This run uses the ASAP7 PDK with modified .lib files. The gates' delay, capacitance and power values were changed, so the results differ from those of the original ASAP7. The other PDK files (.lef, .gds, wire RC) are unchanged.

### config.mk
export PLATFORM = asap7
export DESIGN_NAME = mvu_job_scheduler
export DESIGN_NICKNAME = d
export VERILOG_FILES = /design/src/rtl/mvu_job_scheduler.sv
export SDC_FILE = /design/constraint.sdc
export NUM_CORES = 1
export LEC_CHECK = 0
export ABC_AREA = 1
export BC_NLDM_LIB_FILES = /design/modified/asap7sc7p5t_AO_RVT_FF_nldm_211120.lib /design/modified/asap7sc7p5t_INVBUF_RVT_FF_nldm_220122.lib /design/modified/asap7sc7p5t_OA_RVT_FF_nldm_211120.lib /design/modified/asap7sc7p5t_SIMPLE_RVT_FF_nldm_211120.lib /design/modified/asap7sc7p5t_SEQ_RVT_FF_nldm_220123.lib
export BUFFER_PORTS_ARGS = -buffer_cell BUFx2_ASAP7_75t_R
export CORE_MARGIN = 1.5
export CORE_UTILIZATION = 54
export CORNER = BC
export DETAILED_ROUTE_END_ITERATION = 12
export PLACE_DENSITY_LB_ADDON = 0.25
export SLEW_MARGIN = 0
export SYNTH_ARGS = -nofsm -noshare
export SYNTH_HDL_FRONTEND = slang
export SYNTH_SLANG_ARGS = --single-unit
### constraint.sdc
# times in ps, capacitances in fF
create_clock -name clk -period 480 [get_ports clk]
set_clock_uncertainty 10 [all_clocks]
set_input_delay 48 -clock clk [delete_from_list [all_inputs] [get_ports clk]]
set_output_delay 48 -clock clk [all_outputs]
set_load 5 [all_outputs]
### src/rtl/mvu_job_scheduler.sv
// mvu_job_scheduler
//   In-order job dispatcher between the host command path and NMVU
//   matrix-vector units. Jobs {mvu, tag} are queued in a small FIFO. The
//   head job is started on its target MVU once that MVU is idle. The
//   scheduler turns done pulses (or watchdog timeouts) into irq pulses and
//   completion records, which are handed out in fixed priority order.
//
// Ports
//   clk, rst_n              clock, synchronous active-low reset
//   job_valid/job_ready     job push handshake; job_mvu, job_tag descriptor
//   mvu_start[NMVU]         one-cycle start pulse to each MVU
//   mvu_done[NMVU]          one-cycle done pulse from each MVU
//   mvu_irq[NMVU]           one-cycle irq pulse when a job finishes or times out
//   busy[NMVU]              MVU has an outstanding job (running or awaiting completion)
//   q_count                 FIFO occupancy
//   cmpl_valid/cmpl_ready   completion handshake; cmpl_mvu, cmpl_tag, cmpl_err record
//   err_spurious            sticky: done seen on an MVU that was not running
module mvu_job_scheduler #(
  parameter int NMVU  = 8,
  parameter int DEPTH = 4,
  parameter int TAGW  = 8,
  parameter int TOW   = 20
) (
  input  logic                       clk,
  input  logic                       rst_n,
  input  logic                       job_valid,
  output logic                       job_ready,
  input  logic [$clog2(NMVU)-1:0]    job_mvu,
  input  logic [TAGW-1:0]            job_tag,
  output logic [NMVU-1:0]            mvu_start,
  input  logic [NMVU-1:0]            mvu_done,
  output logic [NMVU-1:0]            mvu_irq,
  output logic [NMVU-1:0]            busy,
  output logic [$clog2(DEPTH):0]     q_count,
  output logic                       cmpl_valid,
  input  logic                       cmpl_ready,
  output logic [$clog2(NMVU)-1:0]    cmpl_mvu,
  output logic [TAGW-1:0]            cmpl_tag,
  output logic                       cmpl_err,
  output logic                       err_spurious
);

  localparam int MW = $clog2(NMVU);
  localparam int PW = $clog2(DEPTH);
  localparam int CW = PW + 1;

  // Timeout is taken on the edge where the counter would become all-ones.
  localparam logic [TOW-1:0] WD_LAST = {{(TOW-1){1'b1}}, 1'b0};
  localparam logic [TOW-1:0] WD_ONE  = {{(TOW-1){1'b0}}, 1'b1};

  typedef enum logic [1:0] {
    ST_IDLE = 2'd0,
    ST_BUSY = 2'd1,
    ST_PEND = 2'd2
  } mvu_st_e;

  // FIFO storage and pointers
  logic [DEPTH-1:0][MW-1:0]   fifo_mvu_q, fifo_mvu_d;
  logic [DEPTH-1:0][TAGW-1:0] fifo_tag_q, fifo_tag_d;
  logic [PW-1:0]              wr_ptr_q, wr_ptr_d, rd_ptr_q, rd_ptr_d;
  logic [CW-1:0]              count_q, count_d;

  // Per-MVU state
  logic [NMVU-1:0][1:0]       st_q, st_d;
  logic [NMVU-1:0][TOW-1:0]   wd_q, wd_d;
  logic [NMVU-1:0][TAGW-1:0]  tag_q, tag_d;
  logic [NMVU-1:0]            err_q, err_d;
  logic [NMVU-1:0]            start_q, start_d, irq_q, irq_d;
  logic                       spur_q, spur_d;

  // Completion record registers
  logic                       cmpl_valid_q, cmpl_valid_d;
  logic [MW-1:0]              cmpl_mvu_q, cmpl_mvu_d;
  logic [TAGW-1:0]            cmpl_tag_q, cmpl_tag_d;
  logic                       cmpl_err_q, cmpl_err_d;

  logic                       job_ready_s, push_s, pop_s, cmpl_hs_s;
  logic [MW-1:0]              head_mvu_s, sel_s;
  logic [TAGW-1:0]            head_tag_s;
  logic [NMVU-1:0]            pend_nxt_s, busy_s;

  assign job_ready_s = (count_q < CW'(DEPTH));
  assign push_s      = job_valid && job_ready_s;
  assign head_mvu_s  = fifo_mvu_q[rd_ptr_q];
  assign head_tag_s  = fifo_tag_q[rd_ptr_q];
  // Dispatch looks only at registered state, so a slot freed by a handshake
  // this cycle is reused one cycle later.
  assign pop_s       = (count_q != CW'(0)) && (st_q[head_mvu_s] == ST_IDLE);
  assign cmpl_hs_s   = cmpl_valid_q && cmpl_ready;

  // FIFO next state: write on push, advance head on pop.
  always_comb begin
    fifo_mvu_d = fifo_mvu_q;
    fifo_tag_d = fifo_tag_q;
    wr_ptr_d   = wr_ptr_q;
    rd_ptr_d   = rd_ptr_q;
    if (push_s) begin
      fifo_mvu_d[wr_ptr_q] = job_mvu;
      fifo_tag_d[wr_ptr_q] = job_tag;
      wr_ptr_d             = wr_ptr_q + PW'(1);
    end else begin
      wr_ptr_d = wr_ptr_q;
    end
    if (pop_s) begin
      rd_ptr_d = rd_ptr_q + PW'(1);
    end else begin
      rd_ptr_d = rd_ptr_q;
    end
    case ({push_s, pop_s})
      2'b10:   count_d = count_q + CW'(1);
      2'b01:   count_d = count_q - CW'(1);
      default: count_d = count_q;
    endcase
  end

  // Per-MVU IDLE/BUSY/PEND transitions, watchdog, dispatch and pulses.
  always_comb begin
    st_d    = st_q;
    wd_d    = wd_q;
    tag_d   = tag_q;
    err_d   = err_q;
    irq_d   = '0;
    start_d = '0;
    spur_d  = spur_q;
    for (int i = 0; i < NMVU; i++) begin
      if (st_q[i] == ST_BUSY) begin
        // done has priority over a coinciding timeout
        if (mvu_done[i]) begin
          st_d[i]  = ST_PEND;
          err_d[i] = 1'b0;
          irq_d[i] = 1'b1;
        end else if (wd_q[i] == WD_LAST) begin
          st_d[i]  = ST_PEND;
          err_d[i] = 1'b1;
          irq_d[i] = 1'b1;
        end else begin
          wd_d[i] = wd_q[i] + WD_ONE;
        end
      end else begin
        spur_d = spur_d | mvu_done[i];
      end
    end
    if (cmpl_hs_s) begin
      st_d[cmpl_mvu_q] = ST_IDLE;
    end else begin
      st_d = st_d;
    end
    if (pop_s) begin
      st_d[head_mvu_s]    = ST_BUSY;
      wd_d[head_mvu_s]    = '0;
      tag_d[head_mvu_s]   = head_tag_s;
      start_d[head_mvu_s] = 1'b1;
    end else begin
      start_d = '0;
    end
  end

  // Completion record: held while offered and not accepted, otherwise
  // reloaded with the lowest-index MVU that will be pending next cycle.
  always_comb begin
    sel_s = '0;
    for (int i = 0; i < NMVU; i++) begin
      pend_nxt_s[i] = (st_d[i] == ST_PEND);
    end
    for (int i = NMVU - 1; i >= 0; i--) begin
      if (pend_nxt_s[i]) begin
        sel_s = MW'(i);
      end else begin
        sel_s = sel_s;
      end
    end
    if (cmpl_valid_q && !cmpl_ready) begin
      cmpl_valid_d = cmpl_valid_q;
      cmpl_mvu_d   = cmpl_mvu_q;
      cmpl_tag_d   = cmpl_tag_q;
      cmpl_err_d   = cmpl_err_q;
    end else if (|pend_nxt_s) begin
      cmpl_valid_d = 1'b1;
      cmpl_mvu_d   = sel_s;
      cmpl_tag_d   = tag_d[sel_s];
      cmpl_err_d   = err_d[sel_s];
    end else begin
      cmpl_valid_d = 1'b0;
      cmpl_mvu_d   = '0;
      cmpl_tag_d   = '0;
      cmpl_err_d   = 1'b0;
    end
  end

  // All state registers with synchronous active-low reset.
  always_ff @(posedge clk) begin
    if (!rst_n) begin
      fifo_mvu_q   <= '0;
      fifo_tag_q   <= '0;
      wr_ptr_q     <= '0;
      rd_ptr_q     <= '0;
      count_q      <= '0;
      st_q         <= '0;
      wd_q         <= '0;
      tag_q        <= '0;
      err_q        <= '0;
      start_q      <= '0;
      irq_q        <= '0;
      spur_q       <= 1'b0;
      cmpl_valid_q <= 1'b0;
      cmpl_mvu_q   <= '0;
      cmpl_tag_q   <= '0;
      cmpl_err_q   <= 1'b0;
    end else begin
      fifo_mvu_q   <= fifo_mvu_d;
      fifo_tag_q   <= fifo_tag_d;
      wr_ptr_q     <= wr_ptr_d;
      rd_ptr_q     <= rd_ptr_d;
      count_q      <= count_d;
      st_q         <= st_d;
      wd_q         <= wd_d;
      tag_q        <= tag_d;
      err_q        <= err_d;
      start_q      <= start_d;
      irq_q        <= irq_d;
      spur_q       <= spur_d;
      cmpl_valid_q <= cmpl_valid_d;
      cmpl_mvu_q   <= cmpl_mvu_d;
      cmpl_tag_q   <= cmpl_tag_d;
      cmpl_err_q   <= cmpl_err_d;
    end
  end

  // busy covers both running and awaiting-completion MVUs.
  always_comb begin
    for (int i = 0; i < NMVU; i++) begin
      busy_s[i] = (st_q[i] != ST_IDLE);
    end
  end

  assign job_ready    = job_ready_s;
  assign mvu_start    = start_q;
  assign mvu_irq      = irq_q;
  assign busy         = busy_s;
  assign q_count      = count_q;
  assign cmpl_valid   = cmpl_valid_q;
  assign cmpl_mvu     = cmpl_mvu_q;
  assign cmpl_tag     = cmpl_tag_q;
  assign cmpl_err     = cmpl_err_q;
  assign err_spurious = spur_q;

endmodule

### asap7_excerpts/config.mk
# From asap7/config.mk (excerpt)
# A value set with ?= is a default, which the design's own settings replace.
export DONT_USE_CELLS          = *x1p*_ASAP7* *xp*_ASAP7*
export DONT_USE_CELLS          += SDF* ICG*
export IO_PLACER_H             ?= M4
export IO_PLACER_V             ?= M5
export MIN_ROUTING_LAYER       ?= M2
export MIN_CLK_ROUTING_LAYER   ?= M4
export MAX_ROUTING_LAYER       ?= M7
### asap7_excerpts/tech.lef
# From asap7/lef/asap7_tech_1x_201209.lef (excerpt)
LAYER M2
  TYPE ROUTING ;
  DIRECTION HORIZONTAL ;
  WIDTH 0.018 ;
  PITCH 0.045 0.036 ;
END M2
LAYER M3
  TYPE ROUTING ;
  DIRECTION VERTICAL ;
  PITCH 0.036 ;
  WIDTH 0.018 ;
END M3
LAYER M4
  TYPE ROUTING ;
  DIRECTION HORIZONTAL ;
  PITCH 0.048 ;
  WIDTH 0.024 ;
END M4
LAYER M5
  TYPE ROUTING ;
  DIRECTION VERTICAL ;
  PITCH 0.048 ;
  WIDTH 0.024 ;
END M5
LAYER M6
  TYPE ROUTING ;
  DIRECTION HORIZONTAL ;
  PITCH 0.064 ;
  WIDTH 0.032 ;
END M6
LAYER M7
  TYPE ROUTING ;
  DIRECTION VERTICAL ;
  PITCH 0.064 ;
  WIDTH 0.032 ;
  TYPE ROUTING ;
  DIRECTION VERTICAL ;
END M7
# From asap7/lef/asap7sc7p5t_28_R_1x_220121a.lef (excerpt)
SITE asap7sc7p5t
  CLASS CORE ;
  SIZE 0.054 BY 0.270 ;
END asap7sc7p5t
### asap7_excerpts/setRC.tcl
# From asap7/setRC.tcl (excerpt)
# kohm/um and fF/um, for estimates until the routed wires are extracted.
set_layer_rc -layer M2 -resistance 4.62311E-02 -capacitance 1.84542E-01
set_layer_rc -layer M3 -resistance 3.63251E-02 -capacitance 1.53955E-01
set_layer_rc -layer M4 -resistance 2.03083E-02 -capacitance 1.89434E-01
set_layer_rc -layer M5 -resistance 1.93005E-02 -capacitance 1.71593E-01
set_layer_rc -layer M6 -resistance 1.18619E-02 -capacitance 1.76146E-01
set_layer_rc -layer M7 -resistance 1.25311E-02 -capacitance 1.47030E-01
set_wire_rc -signal -resistance 3.23151E-02 -capacitance 1.73323E-01
set_wire_rc -clock -resistance 5.13971E-02 -capacitance 1.44549E-01
### asap7_excerpts/modified/cells.lib
/* Modified .lib (not the original ASAP7 values) */
/* An excerpt, not the whole library; the values are the modified ones that the flow read. It holds,
   for a selection of cell families, the type with the most instances after synthesis of the first
   run. It also covers part of the worst setup path after layout of the first run. Some of that
   path's arcs have their delay table, with only the index points near the path's slews and loads.
   Further tables are examples, with their first few index points only. Units and nominal
   conditions, the same in each file, are given once. Other cells, attributes and tables are
   omitted. */
/* /design/modified/asap7sc7p5t_AO_RVT_FF_nldm_211120.lib (modified) */
library (asap7sc7p5t_AO_RVT_FF_nldm_211120) {
  delay_model : table_lookup;
  capacitive_load_unit (1,ff);
  leakage_power_unit : "1pW";
  time_unit : "1ps";
  voltage_unit : "1V";
  input_threshold_pct_fall : 50;
  input_threshold_pct_rise : 50;
  nom_voltage : 0.77;
  output_threshold_pct_fall : 50;
  output_threshold_pct_rise : 50;
  slew_lower_threshold_pct_fall : 10;
  slew_lower_threshold_pct_rise : 10;
  slew_upper_threshold_pct_fall : 90;
  slew_upper_threshold_pct_rise : 90;
  lu_table_template (delay_template_7x7_x1) {
    variable_1 : input_net_transition;
    variable_2 : total_output_net_capacitance;
  }
  cell (AO21x1_ASAP7_75t_R) {
    area : 0.08748;
    leakage_power () {
      value : 83.6554;
    }
    pin (Y) {
      direction : output;
      function : "(A1 * A2) + (B)";
      timing () {
        related_pin : "A1";
        timing_sense : positive_unate;
        timing_type : combinational;
        cell_rise (delay_template_7x7_x1) {
          index_1 ("5, 10");
          index_2 ("0.72, 1.44");
          values ( \
            "21.4116, 25.3615", \
            "22.9362, 26.8926" \
          );
        }
      }
    }
    pin (A1) {
      direction : input;
      capacitance : 0.706809;
    }
    pin (A2) {
      direction : input;
      capacitance : 0.722957;
    }
    pin (B) {
      direction : input;
      capacitance : 0.723288;
    }
  }
}
/* /design/modified/asap7sc7p5t_INVBUF_RVT_FF_nldm_220122.lib (modified) */
library (asap7sc7p5t_INVBUF_RVT_FF_nldm_211120) {
  lu_table_template (delay_template_7x7_x1) {
    variable_1 : input_net_transition;
    variable_2 : total_output_net_capacitance;
  }
  power_lut_template (power_template_7x7_x1) {
    variable_1 : input_transition_time;
    variable_2 : total_output_net_capacitance;
  }
  cell (BUFx2_ASAP7_75t_R) {
    area : 0.0729;
    leakage_power () {
      value : 50.4476;
    }
    pin (Y) {
      direction : output;
      function : "A";
    }
    pin (A) {
      direction : input;
      capacitance : 0.727073;
    }
  }
  cell (BUFx6f_ASAP7_75t_R) {
    area : 0.1458;
    pin (Y) {
      direction : output;
      function : "A";
      timing () {
        related_pin : "A";
        timing_sense : positive_unate;
        timing_type : combinational;
        cell_rise (delay_template_7x7_x1) {
          index_1 ("40, 80");
          index_2 ("2.88, 5.76, 11.52, 23.04, 46.08");
          values ( \
            "20.8276, 22.7785, 26.1062, 32.1266, 43.7777", \
            "25.8274, 27.8941, 31.3329, 37.3627, 48.8733" \
          );
        }
      }
    }
    pin (A) {
      direction : input;
      capacitance : 1.67978;
    }
  }
  cell (INVx1_ASAP7_75t_R) {
    area : 0.04374;
    leakage_power () {
      value : 31.3116;
    }
    pin (Y) {
      direction : output;
      function : "!A";
      timing () {
        related_pin : "A";
        timing_sense : negative_unate;
        timing_type : combinational;
        cell_rise (delay_template_7x7_x1) {
          index_1 ("10, 20");
          index_2 ("0.72, 1.44, 2.88");
          values ( \
            "7.20825, 9.56193, 13.7211", \
            "9.46811, 12.5945, 17.521" \
          );
        }
      }
      internal_power () {
        related_pin : "A";
        rise_power (power_template_7x7_x1) {
          index_1 ("5, 10");
          index_2 ("0.72, 1.44, 2.88");
          values ( \
            "0.088985, 0.0916463, 0.09383", \
            "0.0856773, 0.087279, 0.0889" \
          );
        }
      }
    }
    pin (A) {
      direction : input;
      capacitance : 0.717902;
    }
  }
}
/* /design/modified/asap7sc7p5t_OA_RVT_FF_nldm_211120.lib (modified) */
library (asap7sc7p5t_OA_RVT_FF_nldm_211120) {
  lu_table_template (delay_template_7x7_x1) {
    variable_1 : input_net_transition;
    variable_2 : total_output_net_capacitance;
  }
  power_lut_template (power_template_7x7_x1) {
    variable_1 : input_transition_time;
    variable_2 : total_output_net_capacitance;
  }
  cell (OAI21x1_ASAP7_75t_R) {
    area : 0.11664;
    leakage_power () {
      value : 95.2376;
    }
    pin (Y) {
      direction : output;
      function : "(!A1 * !A2) + (!B)";
      timing () {
        related_pin : "A2";
        timing_sense : negative_unate;
        timing_type : combinational;
        cell_fall (delay_template_7x7_x1) {
          index_1 ("10, 20, 40, 80, 160");
          index_2 ("0.72, 1.44, 2.88");
          values ( \
            "7.18069, 8.79534, 11.7797", \
            "8.53287, 10.3573, 13.6334", \
            "10.3718, 12.6255, 16.5023", \
            "12.5258, 15.4204, 20.3561", \
            "14.7827, 18.6667, 25.1861" \
          );
        }
      }
      internal_power () {
        related_pin : "B";
        when : "(!A1 * A2)";
        rise_power (power_template_7x7_x1) {
          index_1 ("5, 10, 20");
          index_2 ("0.72, 1.44, 2.88");
          values ( \
            "0.439364, 0.44786, 0.459676", \
            "0.429186, 0.434312, 0.445144", \
            "0.429308, 0.433198, 0.437251" \
          );
        }
      }
    }
    pin (A1) {
      direction : input;
      capacitance : 1.2516;
    }
    pin (A2) {
      direction : input;
      capacitance : 1.08971;
    }
    pin (B) {
      direction : input;
      capacitance : 1.39268;
    }
  }
}
/* /design/modified/asap7sc7p5t_SIMPLE_RVT_FF_nldm_211120.lib (modified) */
library (asap7sc7p5t_SIMPLE_RVT_FF_nldm_250407) {
  lu_table_template (delay_template_7x7) {
    variable_1 : input_net_transition;
    variable_2 : total_output_net_capacitance;
  }
  cell (AND2x2_ASAP7_75t_R) {
    area : 0.08748;
    pin (Y) {
      direction : output;
      function : "(A * B)";
      timing () {
        related_pin : "A";
        timing_sense : positive_unate;
        timing_type : combinational;
        cell_fall (delay_template_7x7) {
          index_1 ("10, 20, 40");
          index_2 ("1.44, 2.88");
          values ( \
            "17.6441, 20.0583", \
            "21.2028, 23.6182", \
            "26.8373, 29.3593" \
          );
        }
      }
    }
    pin (A) {
      direction : input;
      capacitance : 0.542906;
    }
    pin (B) {
      direction : input;
      capacitance : 0.553931;
    }
  }
  cell (AND3x1_ASAP7_75t_R) {
    area : 0.08748;
    cell_leakage_power : 72.2202;
    leakage_power () {
      value : 72.2202;
    }
    pin (Y) {
      direction : output;
      function : "(A * B * C)";
    }
    pin (A) {
      direction : input;
      capacitance : 0.627189;
    }
    pin (B) {
      direction : input;
      capacitance : 0.587949;
    }
    pin (C) {
      direction : input;
      capacitance : 0.6196;
    }
  }
  cell (NAND2x1_ASAP7_75t_R) {
    area : 0.08748;
    cell_leakage_power : 78.8646;
    leakage_power () {
      value : 78.8646;
    }
    pin (Y) {
      direction : output;
      function : "(!A) + (!B)";
    }
    pin (A) {
      direction : input;
      capacitance : 1.12214;
    }
    pin (B) {
      direction : input;
      capacitance : 1.12377;
    }
  }
  cell (NAND2x2_ASAP7_75t_R) {
    area : 0.1458;
    pin (Y) {
      direction : output;
      function : "(!A) + (!B)";
      timing () {
        related_pin : "A";
        timing_sense : negative_unate;
        timing_type : combinational;
        cell_rise (delay_template_7x7) {
          index_1 ("10, 20, 40");
          index_2 ("2.88, 5.76");
          values ( \
            "18.6607, 25.1246", \
            "24.034, 30.7777", \
            "31.9836, 40.7775" \
          );
        }
      }
    }
    pin (A) {
      direction : input;
      capacitance : 2.18305;
    }
    pin (B) {
      direction : input;
      capacitance : 2.31063;
    }
  }
  cell (NOR2x1_ASAP7_75t_R) {
    area : 0.08748;
    cell_leakage_power : 35.3221;
    leakage_power () {
      value : 35.3221;
    }
    pin (Y) {
      direction : output;
      function : "(!A * !B)";
    }
    pin (A) {
      direction : input;
      capacitance : 1.1657;
    }
    pin (B) {
      direction : input;
      capacitance : 1.18148;
    }
  }
  cell (NOR2x2_ASAP7_75t_R) {
    area : 0.1458;
    pin (Y) {
      direction : output;
      function : "(!A * !B)";
      timing () {
        related_pin : "B";
        timing_sense : negative_unate;
        timing_type : combinational;
        cell_fall (delay_template_7x7) {
          index_1 ("10, 20, 40, 80");
          index_2 ("1.44, 2.88, 5.76, 11.52");
          values ( \
            "9.0809, 11.5753, 16.0169, 24.6267", \
            "11.2581, 14.5568, 19.841, 28.5755", \
            "14.1711, 18.4591, 25.3675, 36.1917", \
            "18.0462, 23.6792, 32.789, 47.0711" \
          );
        }
      }
    }
    pin (A) {
      direction : input;
      capacitance : 2.25589;
    }
    pin (B) {
      direction : input;
      capacitance : 2.38244;
    }
  }
  cell (OR2x2_ASAP7_75t_R) {
    area : 0.08748;
    cell_leakage_power : 59.8074;
    leakage_power () {
      value : 59.8074;
    }
    pin (Y) {
      direction : output;
      function : "(A) + (B)";
      timing () {
        related_pin : "A";
        timing_sense : positive_unate;
        timing_type : combinational;
        cell_rise (delay_template_7x7) {
          index_1 ("5, 10, 20");
          index_2 ("1.44, 2.88");
          values ( \
            "16.2834, 18.9685", \
            "18.0626, 20.7407", \
            "21.4159, 24.0939" \
          );
        }
      }
    }
    pin (A) {
      direction : input;
      capacitance : 0.528189;
    }
    pin (B) {
      direction : input;
      capacitance : 0.526279;
    }
  }
  cell (XOR2x2_ASAP7_75t_R) {
    area : 0.16038;
    cell_leakage_power : 119.867;
    leakage_power () {
      value : 119.867;
    }
    pin (Y) {
      direction : output;
      function : "(A * !B) + (!A * B)";
      timing () {
        related_pin : "A";
        timing_sense : non_unate;
        timing_type : combinational;
        cell_rise (delay_template_7x7) {
          index_1 ("5, 10, 20");
          index_2 ("1.44, 2.88, 5.76");
          values ( \
            "30.9816, 34.449, 40.3515", \
            "32.9496, 36.4225, 42.3238", \
            "36.3722, 39.848, 45.753" \
          );
        }
      }
    }
    pin (A) {
      direction : input;
      capacitance : 0.91616;
    }
    pin (B) {
      direction : input;
      capacitance : 0.995201;
    }
  }
}
/* /design/modified/asap7sc7p5t_SEQ_RVT_FF_nldm_220123.lib (modified) */
library (asap7sc7p5t_SEQ_RVT_FF_nldm_220123) {
  lu_table_template (delay_template_7x7) {
    variable_1 : input_net_transition;
    variable_2 : total_output_net_capacitance;
  }
  power_lut_template (passive_power_template_7x1) {
    variable_1 : input_transition_time;
  }
  cell (DFFHQNx1_ASAP7_75t_R) {
    area : 0.2916;
    leakage_power () {
      value : 164.261;
    }
    pin (QN) {
      direction : output;
      function : "IQN";
      timing () {
        related_pin : "CLK";
        timing_sense : non_unate;
        timing_type : rising_edge;
        cell_rise (delay_template_7x7) {
          index_1 ("10, 20");
          index_2 ("1.44, 2.88, 5.76, 11.52");
          values ( \
            "64.108, 73.1599, 88.3274, 114.84", \
            "68.4335, 77.4734, 92.6094, 119.098" \
          );
        }
      }
    }
    pin (CLK) {
      direction : input;
      capacitance : 0.51157;
      internal_power () {
        when : "(!D * !QN)";
        fall_power (passive_power_template_7x1) {
          index_1 ("5, 10");
          values ( \
            "0.715339, 0.709565" \
          );
        }
      }
    }
    pin (D) {
      direction : input;
      capacitance : 0.608923;
    }
    ff (IQN,IQNN) {
      clocked_on : "CLK";
      next_state : "!D";
    }
  }
}
The following results are with the modified .lib, not the original.
* Yosys cells after proc, flatten, opt, wreduce, memory -nomap -nowiden *
Index checks and enable logic that the tools add are counted.

storage, ports and cells
  logic and storage cells = 281
  register bits = 329
  output and inout bits = 42
  input port bits = 23

operators by class
  mux-type cells = 140
  bitwise logic cells = 15
  reduce and logical (&&, ||, !) cells = 29
  add/sub/neg operators = 12
  magnitude comparators = 9
  equal/unequal tests = 26

operator list
  kind                                                  number
  2-to-1 mux 20 bit                                     25
  adder 20 x 1 -> 20 bit (second input constant)        8
  AND 160 bit                                           1
  equality test 20 bit (second input constant)          8
  2-to-1 mux 160 bit                                    1
  NOT 160 bit                                           1
  bitwise mux 64 bit                                    1
  2-to-1 mux 64 bit                                     1
  demux 20 bit (select 3 bit)                           1
  2-to-1 mux 2 bit                                      27
  2-to-1 mux 1 bit                                      52
  2-to-1 mux 8 bit                                      5
  2-to-1 mux 3 bit                                      11
  bitwise mux 32 bit                                    1
  2-to-1 mux 16 bit                                     2
  binary-select mux 8 bit (select 3 bit)                1
  demux 8 bit (select 3 bit)                            1
  equality test 2 x 1 -> 1 bit (second input constant)  9
  equality test 2 bit (second input constant)           9
  AND reduction 2 bit                                   9
  nonzero test 2 bit                                    9
  AND 16 bit                                            1
  binary-select mux 8 bit (select 2 bit)                1
  demux 8 bit (select 2 bit)                            1
  other kinds (26)                                      45

* Longest topological paths before layout *
Gate-level depths: netlist of the first run.

  depth in word-level cells = 21
  gate-level depth with buffers = 22
  mapped depth without buffers = 21

* Worst setup path before layout of the first run *
OpenSTA, ideal clock, no wires.

  path kind = register to register
  start = register rd_ptr_q[0]
  end = register cmpl_tag_q[2], in the netlist cmpl_tag[2]
  period minus slack after synthesis = 466.8 ps
  path buffers = 1
  data required time = 445.1 ps
  arrival time = 431.9 ps
  slack = 13.2 ps
  library setup time = 24.9 ps
  cell stages (with the launch flop) = 21
  path through = DFFHQNx1 > INVx2 > OAI21x1 > INVx1 > OA21x2 > NOR2x2 > INVx4 > NAND2x2 > OAI21x1 > NOR2x2 > NAND2x2 > BUFx6f > NOR2x2 > INVx5 > OAI21x1 > OAI21x1 > INVx2 > NOR2x1 > NOR2x1 > OAI21x1 > AND2x4

between the ends
  longest elaborated chain between the ends = 21
  elaborated cells on any way between the ends = 41
  those cells by class = order compare: 2; eq/ne: 8; mux: 24; bitwise: 3; reduce/logical: 4

RTL lines
  element                                                                                            RTL line  RTL
  start: declaration                                                                                 60        logic [PW-1:0] wr_ptr_q, wr_ptr_d, rd_ptr_q, rd_ptr_d;
  start signal: assignment                                                                           213       rd_ptr_q <= rd_ptr_d;
  binary-select mux 3 bit (select 2 bit)                                                             84        assign head_mvu_s = fifo_mvu_q[rd_ptr_q];
  2-to-1 mux 3 bit (not written as such)                                                             84
  < comparator 3 x 4 -> 1 bit (not written as such) or >= comparator 3 x 1 -> 1 bit (tied branches)  149, 151
  logical AND 1 bit (not written as such)                                                            149, 151
  2-to-1 mux 2 bit (not written as such)                                                             149       st_d[head_mvu_s] = ST_BUSY;
  demux 2 bit (select 3 bit)                                                                         149
  NOT 8 bit (no line)                                                                                -
  AND 8 bit (no line)                                                                                -
  2-to-1 mux 16 bit                                                                                  148       if (pop_s) begin
  equality test 2 bit                                                                                163       pend_nxt_s[i] = (st_d[i] == ST_PEND);
  2-to-1 mux 3 bit (8 in a row)                                                                      166       if (pend_nxt_s[i]) begin
  binary-select mux 8 bit (select 3 bit)                                                             180       cmpl_tag_d = tag_d[sel_s];
  2-to-1 mux 8 bit (not written as such)                                                             180
  2-to-1 mux 8 bit (*)                                                                               177       end else if (|pend_nxt_s) begin
  end signal: assignment                                                                             224       cmpl_tag_q <= cmpl_tag_d;
  end: declaration                                                                                   74        logic [TAGW-1:0] cmpl_tag_q, cmpl_tag_d;

Mark *: on every way between the ends. The rest lies on a longest branch, timed or not. The select of a mux whose other input is x is not followed.
A chain may end at the register's enable or synchronous reset.

* Worst setup path in the final report of the first run *
  start = register rd_ptr_q[0]
  end = register cmpl_tag_q[1], in the netlist cmpl_tag[1]

The elaborated chain is that of the path after synthesis.

* Cells and area after synthesis of the first run, for the excerpt's cell types *
cells by type
  cell              number  total area (µm²)
  INVx1             508     22.220
  DFFHQNx1          329     95.936
  OAI21x1           286     33.359
  AND3x1            237     20.733
  NOR2x1            161     14.084
  NAND2x1           147     12.860
  AND2x2            83      7.261
  AO21x1            71      6.211
  BUFx2             65      4.738
  XOR2x2            63      10.104
  OR2x2             46      4.024
  NOR2x2            6       0.875
  NAND2x2           5       0.729
  BUFx6f            3       0.437
  other types (24)  223     25.355
  all cells         2233    258.926

* Worst setup path after layout of the first run, arc by arc *
With extracted wires. A load is pins plus wire; the timer also models wire resistance, so a delay can differ from the table's value at that load.

launch
  path kind = register to register
  clock arrival at the launching flip-flop = 79.0 ps

arc by arc
  cell      pins       edge in and out  wire delay to the input (ps)  input transition (ps)  fanout  load (fF)  cell delay (ps)
  DFFHQNx1  CLK to QN  rise to rise     0.0                           17.5                   3       4.10       82.6
  BUFx6f    A to Y     rise to rise     0.3                           55.8                   6       6.36       25.0
  OAI21x1   B to Y     rise to fall     0.3                           12.5                   1       0.73       8.4
  INVx1     A to Y     fall to rise     0.0                           12.0                   1       0.83       8.0
  OA21x2    B to Y     rise to rise     0.1                           9.3                    2       3.50       20.8
  NOR2x2    B to Y     rise to fall     0.1                           15.6                   7       10.28      24.4
  BUFx3     A to Y     fall to fall     1.1                           40.3                   2       2.27       24.9
  OAI21x1   A2 to Y    fall to rise     0.2                           9.4                    1       1.17       10.0
  OAI21x1   A2 to Y    rise to fall     0.1                           23.6                   1       0.81       9.1
  INVx1     A to Y     fall to rise     0.1                           10.8                   1       2.25       12.1
  NOR2x2    A to Y     rise to fall     0.2                           17.8                   7       6.42       21.2
  NAND2x2   A to Y     fall to rise     0.4                           27.9                   4       5.72       34.5
  BUFx6f    A to Y     rise to rise     0.5                           42.5                   17      23.78      29.6
  NOR2x2    B to Y     rise to fall     9.0                           43.0                   2       2.71       18.2
  INVx3     A to Y     fall to rise     0.2                           26.0                   10      15.97      25.5
  OAI21x1   A2 to Y    rise to fall     2.3                           42.5                   2       2.59       15.9
  OAI21x1   A1 to Y    fall to rise     0.2                           21.2                   1       1.52       14.7
  NOR2x1    B to Y     rise to fall     0.2                           19.3                   1       1.31       13.6
  OAI21x1   A1 to Y    fall to rise     0.1                           15.3                   1       1.33       12.4
  OAI21x1   A2 to Y    rise to fall     0.2                           16.8                   1       0.61       7.8
  AND2x2    A to Y     fall to fall     0.0                           15.9                   1       0.64       18.4

end of the path
  arrival time = 532.0 ps
  data required time = 544.6 ps
  slack = 12.5 ps

The following results are with the modified .lib, not the original.
==> metrics.md, run 1 <==
| Metric | Value |
|---|---|
| Drt pass-1 iters | 4 |
| Slew margin rel. | 34.3% |
| Clock buffer count from CTS | 16 |
| Critical Path Most Common Cell | OAI21x1 |
| H-tree depth | 1 |
| Area grow syn2layout | 6.61% |
| Placed inst area | 267 sq um |
| Reg2reg start | rd_ptr_q[0] |
| Ys Warns | 1 |
| RD Place Congestion | 0.571 |
| Antenna-violating nets left | 0 |
| Yosys reg bits | 329 |
| CP required | 545 ps |
| CP max FO | 17 |
| Min-Delay Path Class | in2reg |
| CTS root buf | BUFx8 |
| Vias in the first global route | 16.4k |
| Max Root-Sink Buffers | 3 |
| Reg2Reg Depth | 20 |
| CP max-delay cell | DFFHQNx1 |
| Hold Path Origin | job_tag[1] |
| Seq/Total Area, Yosys | 37.1% |
| Share of cells above drive strength 1 | 21.8% |
| CP Class | reg2reg |
| Cell area after synthesis | 259 sq um |
| TritonCTS clock tree | done |
| Wire per inst | 2.04 um |
| Hold Crit Depth | 4 |
| Gr ovfl total | 0 |
| I/O Buffers | 64 |
| Setup TNS | 0 ps |
| Max-cap violations | 0 |
| Clock latency on the worst-skew pair | 81 ps |
| Starting Density | 54.8% |
| Total GRT Usage | 9.74% |
| CP bufs+invs | 6 |
| Reg2Reg Setup Slack | 13 ps |
| PD cells | 11600 nW/um^2 |
| CP cell instances | BUFx6f, OAI21x1, INVx1, OA21x2, NOR2x2, BUFx3, OAI21x1, OAI21x1, INVx1, NOR2x2, NAND2x2, BUFx6f, NOR2x2, INVx3, OAI21x1, OAI21x1, NOR2x1, OAI21x1, OAI21x1, AND2x2 |
| Status | finished, violations left |
| Nets | 2346 |
| Placed insts | 2427 |
| Worst hold path endpoint | fifo_tag_q[1] |
| Startpoint Class | register |
| Reg-to-reg critical path endpoint | cmpl_tag[1] |
| Final Cycle Share | 97.4% |
| Clock-pin slew on the worst setup and hold paths | 22 ps |
| CTS Sinks | 329 |
| CP delay by family, top | simple AND/OR/NAND/NOR gates |
| Crit path arrival time | 532 ps |
| WHS | -0.379 ps |
| First-pass GRT wire length | 8060 um |
| Fin. max-slew vios | 0 |
| # IOs | 65 |
| Die width | 24.9 um |
| Fin. Hold Viols | 3 |
| Largest net degree at the start of global routing | 55 |
| Mapped Cells | 2233 |
| Routed vias/inst | 7.08 |
| Final Cell Area | 276 sq um |
| Setup violators final | 0 |
| DR DRC count | 0 |
| Worst slack at placement | 5.11 ps |
| Highest clock rate | 2140 MHz |
| Synth Net Count | 2256 |
| Synth cell types | 38 |
| CP max stage delay | 83 ps |
| Core Util, Final | 58.4% |
| RSZ-0062 raised after global routing | no |
| Avg Inst Size Synth | 0.116 sq um |
| Die area | 620 sq um |
| Final cell count without fillers | 2492 |
| Maximum VDD drop | 0.00645 V |
| Die Y | 24.9 um |
| Post-layout min period | 467 ps |
| Failing checks | negative hold slack |
| Synth top area share | 37.1% |
| LEAKAGE | 174 nW |
| Top post-synthesis cells by area | DFFHQNx1, OAI21x1, INVx1, AND3x1, NOR2x1 |
| CP Capture Type | register |
| Final WS setup | 12.5 ps |
| Worst Tran Pin Value | 210 ps |
| Vias | 17.6k |
| Core area | 472 sq um |
| Final Routed Wirelength | 5090 um |
| Total power | 3.21 mW |
| DR iter-0 viols | 270 |
| DP Wirelength | 3750 um |
| Crit path depth | 20 |
| Largest area contributor in the netlist | DFFHQNx1 |
| Antenna cells | 0 |
| Rows | 80 |
[area by class of cell]
type                       count  area, sq um
fill                        2561          196
multi-input combinational   1299          133
sequential                   329         95.9
inverter                     525         23.4
timing repair buffer         151         12.5
clock buffer                  21         5.51
tap                          160         4.67
clock inverter                 6        0.539
timing repair inverter         1       0.0437
[state kept, by name, indices dropped and copies added (netlist names), 3 cells and up]
signal	cells
fifo_mvu_q	12
tag_q	64
mvu_start	8
mvu_irq	8
err_q	8
st_q	16
q_count	3
cmpl_mvu	3
cmpl_tag	8
fifo_tag_q	32
wd_q	160
[worst max-delay path by stage]
| stage | start | end | slack (ps) |
|---|---|---|---|
| after CTS | rd_ptr_q[0] | wd_q[37] | 5 |
| after global placement | rd_ptr_q[0] | cmpl_tag[5] | 10 |
| final | rd_ptr_q[0] | cmpl_tag[1] | 13 |
| after global routing | rd_ptr_q[1] | wd_q[14] | 1 |
| after floorplan | rd_ptr_q[0] | cmpl_tag[2] | 13 |
| after detailed placement | rd_ptr_q[0] | cmpl_tag[0] | 5 |
[cells in the final DEF, fill, tap and decap left out, types with 6 or more instances in the layout]
cell type | Yosys | routed
OR2x2 | 46 | 46
BUFx6f | 3 | 13
XOR2x2 | 63 | 63
OA22x2 | 10 | 10
NOR2x2 | 6 | 6
BUFx3 | 9 | 42
AO21x1 | 71 | 71
NAND2x1 | 147 | 145
INVx1 | 508 | 509
AND5x1 | 10 | 10
DFFHQNx1 | 329 | 329
AND3x1 | 237 | 237
OA21x2 | 45 | 45
OA211x2 | 29 | 29
OAI21x1 | 286 | 286
NAND2x2 | 5 | 7
BUFx16f | 0 | 14
AND4x1 | 25 | 25
OR4x1 | 14 | 14
AOI21x1 | 19 | 19
XNOR2x2 | 20 | 20
AND2x2 | 83 | 83
NOR2x1 | 161 | 161
BUFx2 | 65 | 96
INVx2 | 12 | 12
[worst register-to-register path: stages, from the launching register on]
cell	delay, ps
DFFHQNx1	83
BUFx6f	25
OAI21x1	9
INVx1	8
OA21x2	21
NOR2x2	25
BUFx3	26
OAI21x1	10
OAI21x1	9
INVx1	12
NOR2x2	21
NAND2x2	35
BUFx6f	30
NOR2x2	27
INVx3	26
OAI21x1	18
OAI21x1	15
NOR2x1	14
OAI21x1	13
OAI21x1	8
AND2x2	18
[Yosys cell counts, drive strengths merged]
cell type  instances
DFFHQN           329
OA31               1
NAND2            152
OR5                1
OAI22              4
AND2              87
OR4               14
OR3                3
AND3             237
OAI21            286
NOR3               3
BUF               80
NOR2             167
OR2               46
OA211             29
XOR2              63
AO21              71
AO22               2
INV              525
AND5              10
XNOR2             20
OA22              10
AND4              25
AO32               2
OA21              45
AOI22              1
AOI221             1
AOI21             19
[report_power, final]
group	internal (mW)	leakage [nW]	total, mW	switching [mW]
Sequential	1.14	59.0	1.20	0.0526
Combinational	0.424	111	1.46	1.04
Clock	0.182	3.55	0.554	0.373
Total	1.75	174	3.21	1.46
[layer usage]
metal / global-route usage (%) / vias to the layer above / wire [um]
M2: 23.4 / 9652 / 2040
M6: 0 / 0 / 0
M7: 0 / - / 0
M4: 1.48 / 62 / 389
M1: - / 7159 / -
M5: 1.12 / 0 / 86
M3: 21.0 / 767 / 2570
[kinds of logic after synthesis]
group	Yosys count	share of synthesized area (%)
buffers and inverters	605	11.5
AO/OA/AOI/OAI	471	20.4
XOR/XNOR	83	5.14
flip-flops	329	37.1
AND/OR/NAND/NOR	745	25.9
[what timing repair did]
action / CTS / global route
resized for setup: 0 / 3
setup endpoints to repair: 0 / 19
hold buffers: 33 / 0
hold endpoints to repair: 55 / 0
setup buffers: 0 / 4
No activity file was read; power rests on OpenSTA's default activity.
==> inputs of run 2 (changes only) <==
Settings changed: BUFFER_PORTS_ARGS -buffer_cell BUFx2_ASAP7_75t_R to -buffer_cell BUFx3_ASAP7_75t_R.
Clock period 480 ps to 390 ps, I/O delays scaled along.
The following results are with the modified .lib, not the original.
==> run 2 against run 1 <==
Against the previous run:
- critical path type unchanged
- sequential power increased by 22%
- non-clock buffer count increased by 257
- the flow finishes with violations (negative setup slack)
- die area unchanged
==> metrics.md, run 2 (synthesized netlist as in run 1, its figures left out) <==
| Metric | Value |
|---|---|
| I/O Buffers | 64 |
| CP bufs+invs | 7 |
| Worst slack at placement | -61.2 ps |
| Failing checks | negative setup slack |
| Fin. max-slew vios | 0 |
| Starting Density | 54.8% |
| Rows | 80 |
| CP required | 456 ps |
| Max Root-Sink Buffers | 3 |
| Core area | 472 sq um |
| Flop pwr share | 34.9% |
| Most common cell after layout, fill and taps aside | INVx1 |
| CTS Sinks | 329 |
| Die Y | 24.9 um |
| PD cells | 13700 nW/um^2 |
| Final Cycle Share | 110% |
| CP max stage delay | 80 ps |
| TritonCTS clock tree | done |
| Slew margin rel. | 34.0% |
| DR DRC count | 0 |
| Die width | 24.9 um |
| CP cell instances | INVx2, BUFx6f, OAI21x1, OAI22x1, BUFx6f, NOR2x2, NAND2x2, OAI21x1, NOR2x2, NAND2x2, BUFx6f, NOR2x2, INVx5, NAND2x2, INVx3, NAND2x2, INVx1 |
| Top flop regs | wd_q: 160 flops, tag_q: 64 flops, fifo_tag_q: 32 flops |
| Largest net degree at the start of global routing | 68 |
| Wire per inst | 1.91 um |
| CP max FO | 12 |
| Setup TNS | -2122 ps |
| DR iter-0 viols | 290 |
| Wire length on M3 | 2740 um |
| Die area | 620 sq um |
| CTS root buf | BUFx8 |
| Clock-pin slew on the worst setup and hold paths | 22 ps |
| Hold Crit Depth | 7 |
| LEAKAGE | 199 nW |
| Total power | 4.19 mW |
| Critical Path Most Common Cell | NAND2x2 |
| Area grow syn2layout | 17.9% |
| Max reg flops | 160 |
| Antenna-violating nets left | 0 |
| Most frequent cells in the layout | INVx1, DFFHQNx1, BUFx3 |
| Vias in the first global route | 17.7k |
| CP delay by family, top | simple AND/OR/NAND/NOR gates |
| Clock buffer count from CTS | 16 |
| Internal Power | 2.30 mW |
| Final cell count without fillers | 2757 |
| Status | finished, violations left |
| Fillers | 2458 |
| Startpoint Class | register |
| DP Wirelength | 3950 um |
| Final WS setup | -38.6 ps |
| Drt pass-1 iters | 4 |
| H-tree depth | 1 |
| Post-layout min period | 429 ps |
| Clock latency on the worst-skew pair | 81 ps |
| First-pass GRT wire length | 8430 um |
| Final Routed Wirelength | 5260 um |
| RD Place Congestion | 0.579 |
| Total GRT Usage | 10.1% |
| Nets | 2612 |
| Setup violators final | 152 |
| Worst Tran Pin Value | 211 ps |
| CP Capture Type | register |
| CP Class | reg2reg |
| # IOs | 65 |
| Clock power share | 16.8% |
| Routed vias/inst | 6.83 |
| Crit path depth | 17 |
| Area of the multi-input gates | 136 sq um |
| Vias | 18.8k |
| Routed wl M4 | 398 um |
| Min-Delay Path Class | in2reg |
| Net Sw Power | 1.89 mW |
| Crit path arrival time | 495 ps |
| Combinational share of power | 48.3% |
| Maximum VDD drop | 0.00692 V |
| RSZ-0062 raised after global routing | yes |
| Placed insts | 2638 |
| Max-cap violations | 0 |
| DRT M2 WL | 2020 um |
| Antenna cells | 0 |
| Sw Share | 45.1% |
| Reg2Reg Depth | 17 |
| Highest clock rate | 2330 MHz |
| CP max-delay cell | DFFHQNx2 |
| Share of cells above drive strength 1 | 32.2% |
| Biggest register | wd_q |
| Gr ovfl total | 0 |
| Reg area | 96.0 sq um |
| Fin. Hold Viols | 0 |
-- run 2: final cells by class --
class / count / area share (%)
Clock inverter: 3 / 0.0669
Sequential cell: 329 / 31.4
Clock buffer: 23 / 2.03
Timing Repair Buffer: 408 / 12.3
Inverter: 525 / 7.84
Tap cell: 160 / 1.53
Multi-Input combinational cell: 1299 / 44.6
Timing Repair inverter: 10 / 0.220
-- run 2: per-layer routing --
layer	global-route usage, %	vias to the layer above	part of all wire [%]
M1	-	7690	-
M2	23.5	10259	38
M3	22.4	811	52
M4	1.47	70	7.6
M5	1.13	2	1.8
M6	0	0	0.038
M7	0	-	0
-- run 2: power groups by stage --
stage	logic [mW]	clock network, mW	registers [mW]
after floorplan	1.54	0	1.52
final	2.02	0.702	1.46
after detailed placement	1.92	0	1.51
after CTS	1.99	0.708	1.47
after global routing	2.11	0.741	1.47
after global placement	1.90	0	1.51
-- run 2: stage by stage --
step	hold slack, ps	util [%]	instance area (sq um)
final	0.930	64.6	305
after global routing	2.71	64.6	305
after CTS	2.52	64.2	303
after detailed placement	48.5	61.2	289
after global placement	48.0	61.2	289
after floorplan	31.3	-	261
-- run 2: timing repair --
action,CTS,global route
setup endpoints to repair,220,200
hold endpoints to repair,78,0
gates resized for setup,63,29
setup buffers,17,18
pin swaps,52,51
hold buffers,58,0
gates cloned,11,1
-- run 2: worst paths after layout --
path | startpoint | endpoint | slack, ps
setup / recovery | rd_ptr_q[0] | wd_q[45] | -39
hold / removal | job_valid | q_count[2] | 0.9
hold reg to reg | fifo_tag_q[28] | fifo_tag_q[28] | 55
setup reg to reg | rd_ptr_q[0] | wd_q[45] | -39
-- run 2: tightest hold or removal path, delay by kind of cell --
| kind | cells | cell delay, ps |
|---|---|---|
| buf+inv | 4 | 30 |
| compound gates | 2 | 37 |
| simple gates | 1 | 7 |
==> inputs of run 3 (changes only) <==
--- a/config.mk
+++ b/config.mk
@@ -6,5 +6,5 @@
 export NUM_CORES = 1
 export LEC_CHECK = 0
-export ABC_AREA = 1
+export ABC_AREA = 0
 export BC_NLDM_LIB_FILES = /design/modified/asap7sc7p5t_AO_RVT_FF_nldm_211120.lib /design/modified/asap7sc7p5t_INVBUF_RVT_FF_nldm_220122.lib /design/modified/asap7sc7p5t_OA_RVT_FF_nldm_211120.lib /design/modified/asap7sc7p5t_SIMPLE_RVT_FF_nldm_211120.lib /design/modified/asap7sc7p5t_SEQ_RVT_FF_nldm_220123.lib
 export BUFFER_PORTS_ARGS = -buffer_cell BUFx3_ASAP7_75t_R
==> constraint.sdc (replaced) <==
# times in ps, capacitances in fF
create_clock -name clk -period 390 [get_ports clk]
set_clock_uncertainty 10 [all_clocks]
set_input_delay 19.5 -clock clk [delete_from_list [all_inputs] [get_ports clk]]
set_output_delay 19.5 -clock clk [all_outputs]
set_load 5 [all_outputs]
The following results are with the modified .lib, not the original.
==> run 3 against run 2 <==
Against the previous run:
- the flow still finishes with violations (negative setup slack)
- combinational power is 14% lower
- via count is 5.8% lower
- cell count is 12% lower
- cell area is 5.5% lower
- utilization is 3.5 points higher
- clock power is 2% higher
- sequential share of layout area is 1.9 points higher
==> metrics.md, run 3 <==
| Metric | Value |
|---|---|
| Vias | 17.7k |
| Clock-pin slew on the worst setup and hold paths | 15 ps |
| Mapped Cells | 1730 |
| Most common cell in the synthesized netlist | DFFHQNx1 |
| Share of flip-flops with an asynchronous set or reset | 0% |
| Hold Path Origin | job_valid |
| Top flop regs | wd_q: 160 flops, tag_q: 64 flops, fifo_tag_q: 32 flops |
| Top_reg_cell synth | DFFHQNx1 |
| Antenna cells | 0 |
| I/O Buffers | 64 |
| Clock buffer count from CTS | 34 |
| Max reg flops | 160 |
| Final Routed Wirelength | 4910 um |
| CP Capture Type | register |
| Synth cell types | 48 |
| Clock latency on the worst-skew pair | 87 ps |
| Slew margin rel. | 46.3% |
| Drt pass-1 iters | 4 |
| Synth top area share | 41.6% |
| Failing checks | negative setup slack |
| CP required | 445 ps |
| Status | finished, violations left |
| Highest clock rate | 2110 MHz |
| Ys Warns | 1 |
| Largest net degree at the start of global routing | 93 |
| DP Wirelength | 3470 um |
| Final WS setup | -82.9 ps |
| DR iter-0 viols | 325 |
| CP startpoint | wd_q[63] |
| Final cell count without fillers | 2417 |
| Starting Density | 54.5% |
| Die width | 23.7 um |
| First-pass GRT wire length | 7820 um |
| CTS root buf | BUFx4 |
| Max Root-Sink Buffers | 3 |
| Worst slack at placement | -83.9 ps |
| Synth Net Count | 1753 |
| Biggest register | wd_q |
| Startpoint Class | register |
| Core area | 423 sq um |
| RSZ-0062 raised after global routing | yes |
| CP max FO | 22 |
| WHS | 5.94 ps |
| Yosys reg bits | 329 |
| Most frequent cells after synthesis | DFFHQNx1, NAND2x1, AND3x1, AND2x2, OA211x2 |
| Vias in the first global route | 16.5k |
| Largest area contributor in the netlist | DFFHQNx1 |
| CP Class | reg2reg |
| CP cell instances | OR4x1, OR4x1, OR4x1, AOI21x1, AO211x2, AO21x2, AND2x6, AO221x1, AND4x1, AO32x1 |
| Fin. max-slew vios | 0 |
| Rows | 76 |
| Setup violators final | 184 |
| Seq/Total Area, Yosys | 41.6% |
| Wire per inst | 2.03 um |
| TritonCTS clock tree | done |
| Worst Tran Pin Value | 172 ps |
| Most frequent cells in the layout | BUFx3, DFFHQNx1, AND3x1 |
| Final Cycle Share | 121% |
| Post-layout min period | 473 ps |
| CTS Sinks | 329 |
| Crit path arrival time | 528 ps |
| CP max stage delay | 66 ps |
| Nets | 2264 |
| Antenna-violating nets left | 0 |
| # IOs | 65 |
| Die Y | 23.7 um |
| Reg2reg start | wd_q[63] |
| CP max-delay cell | DFFHQNx1 |
| Gr ovfl total | 0 |
| PD cells | 13700 nW/um^2 |
| Avg Inst Size Synth | 0.133 sq um |
| LEAKAGE | 192 nW |
| Cell area after synthesis | 231 sq um |
| Share of cells above drive strength 1 | 47.6% |
| H-tree depth | 2 |
| Die area | 560 sq um |
| Max-cap violations | 0 |
| Fin. Hold Viols | 0 |
| Top post-synthesis cells by area | DFFHQNx1, NAND2x1, AND3x1, OA211x2, AND2x2 |
| DR DRC count | 0 |
| Most common cell after layout, fill and taps aside | BUFx3 |
| Critical Path Most Common Cell | OR4x1 |
| RD Place Congestion | 0.578 |
| Maximum VDD drop | 0.00550 V |
| Placed insts | 2213 |
| Min-Delay Path Class | in2reg |
| Total GRT Usage | 10.4% |
| Routed vias/inst | 7.34 |
| Area grow syn2layout | 25.0% |
==> run 3: cell count changes after synthesis, moves of 13 or more <==
cell / previous run / this run
INVx1: 508 / 112
OAI21x1: 286 / 60
NOR2x1: 161 / 21
OR3x1: 3 / 108
OA211x2: 29 / 116
AND3x1: 237 / 186
NAND2x1: 147 / 193
AND2x2: 83 / 118
OR2x2: 46 / 81
OR4x1: 14 / 39
AO21x1: 71 / 51
OR5x1: 1 / 18
AND4x1: 25 / 12
XNOR2x2: 20 / 7
==> run 3: routing by layer <==
layer	global-route usage [%]	wire [um]
M6	0	0
M2	24.3	1880
M5	1.82	92
M3	21.8	2450
M4	2.17	489
M7	0	0
==> run 3: through the flow <==
| stage | total power [mW] | area [sq um] | TNS [ps] | util (%) |
|---|---|---|---|---|
| 2_1_floorplan | 2.82 | 235 | -5292 | - |
| 3_3_place_gp | 3.17 | 269 | -5516 | 63.5 |
| 3_5_place_dp | 3.18 | 269 | -6126 | 63.5 |
| 4_1_cts | 3.93 | 288 | -4989 | 67.9 |
| 5_1_grt | 4.07 | 288 | -7618 | 68.1 |
| 6_report | 3.96 | 288 | -5710 | 68.1 |
==> run 3: area by class of cell <==
type	instances	area, sq um
inverter	114	5.09
timing repair inverter	1	0.0583
clock buffer	45	7.01
tap	152	4.43
fill	2066	135
timing repair buffer	550	47.6
multi-input combinational	1211	127
clock inverter	15	0.729
sequential	329	96.0
==> run 3: cells by family after synthesis <==
| kind of cell | share of synthesized area, % |
|---|---|
| AND/OR/NAND/NOR | 30.9 |
| flip-flops | 41.6 |
| XOR/XNOR | 4.03 |
| AO/OA/AOI/OAI | 18.6 |
| buffers and inverters | 4.92 |
==> run 3: repair_timing <==
| action | 4_1_cts | 5_1_grt |
|---|---|---|
| endpoints found under the hold margin | 204 | 1 |
| setup buffers | 7 | 6 |
| hold buffers | 123 | 1 |
| cloned | 6 | 1 |
| pin swaps | 20 | 15 |
| endpoints found under the setup margin | 183 | 226 |
| gates resized for setup | 26 | 4 |
==> run 3: worst max-delay path: cells and delay by family, from the launching register on <==
family           cells  cell delay [ps]
flip-flops           1               66
AND/OR/NAND/NOR      5              173
AO/OA/AOI/OAI        5              196
==> run 3: where the power goes <==
part / switching, mW / internal, mW / total [mW]
Clock: 0.457 / 0.257 / 0.714
Sequential: 0.0650 / 1.44 / 1.50
Combinational: 0.998 / 0.739 / 1.74
==> run 3: worst paths after layout <==
check | endpoint | slack (ps) | depth (start not counted)
setup reg to reg | cmpl_tag[5] | -83 | 10
hold / removal | q_count[2] | 6 | 7
hold reg to reg | tag_q[53] | 55 | 2
setup / recovery | cmpl_tag[5] | -83 | 10
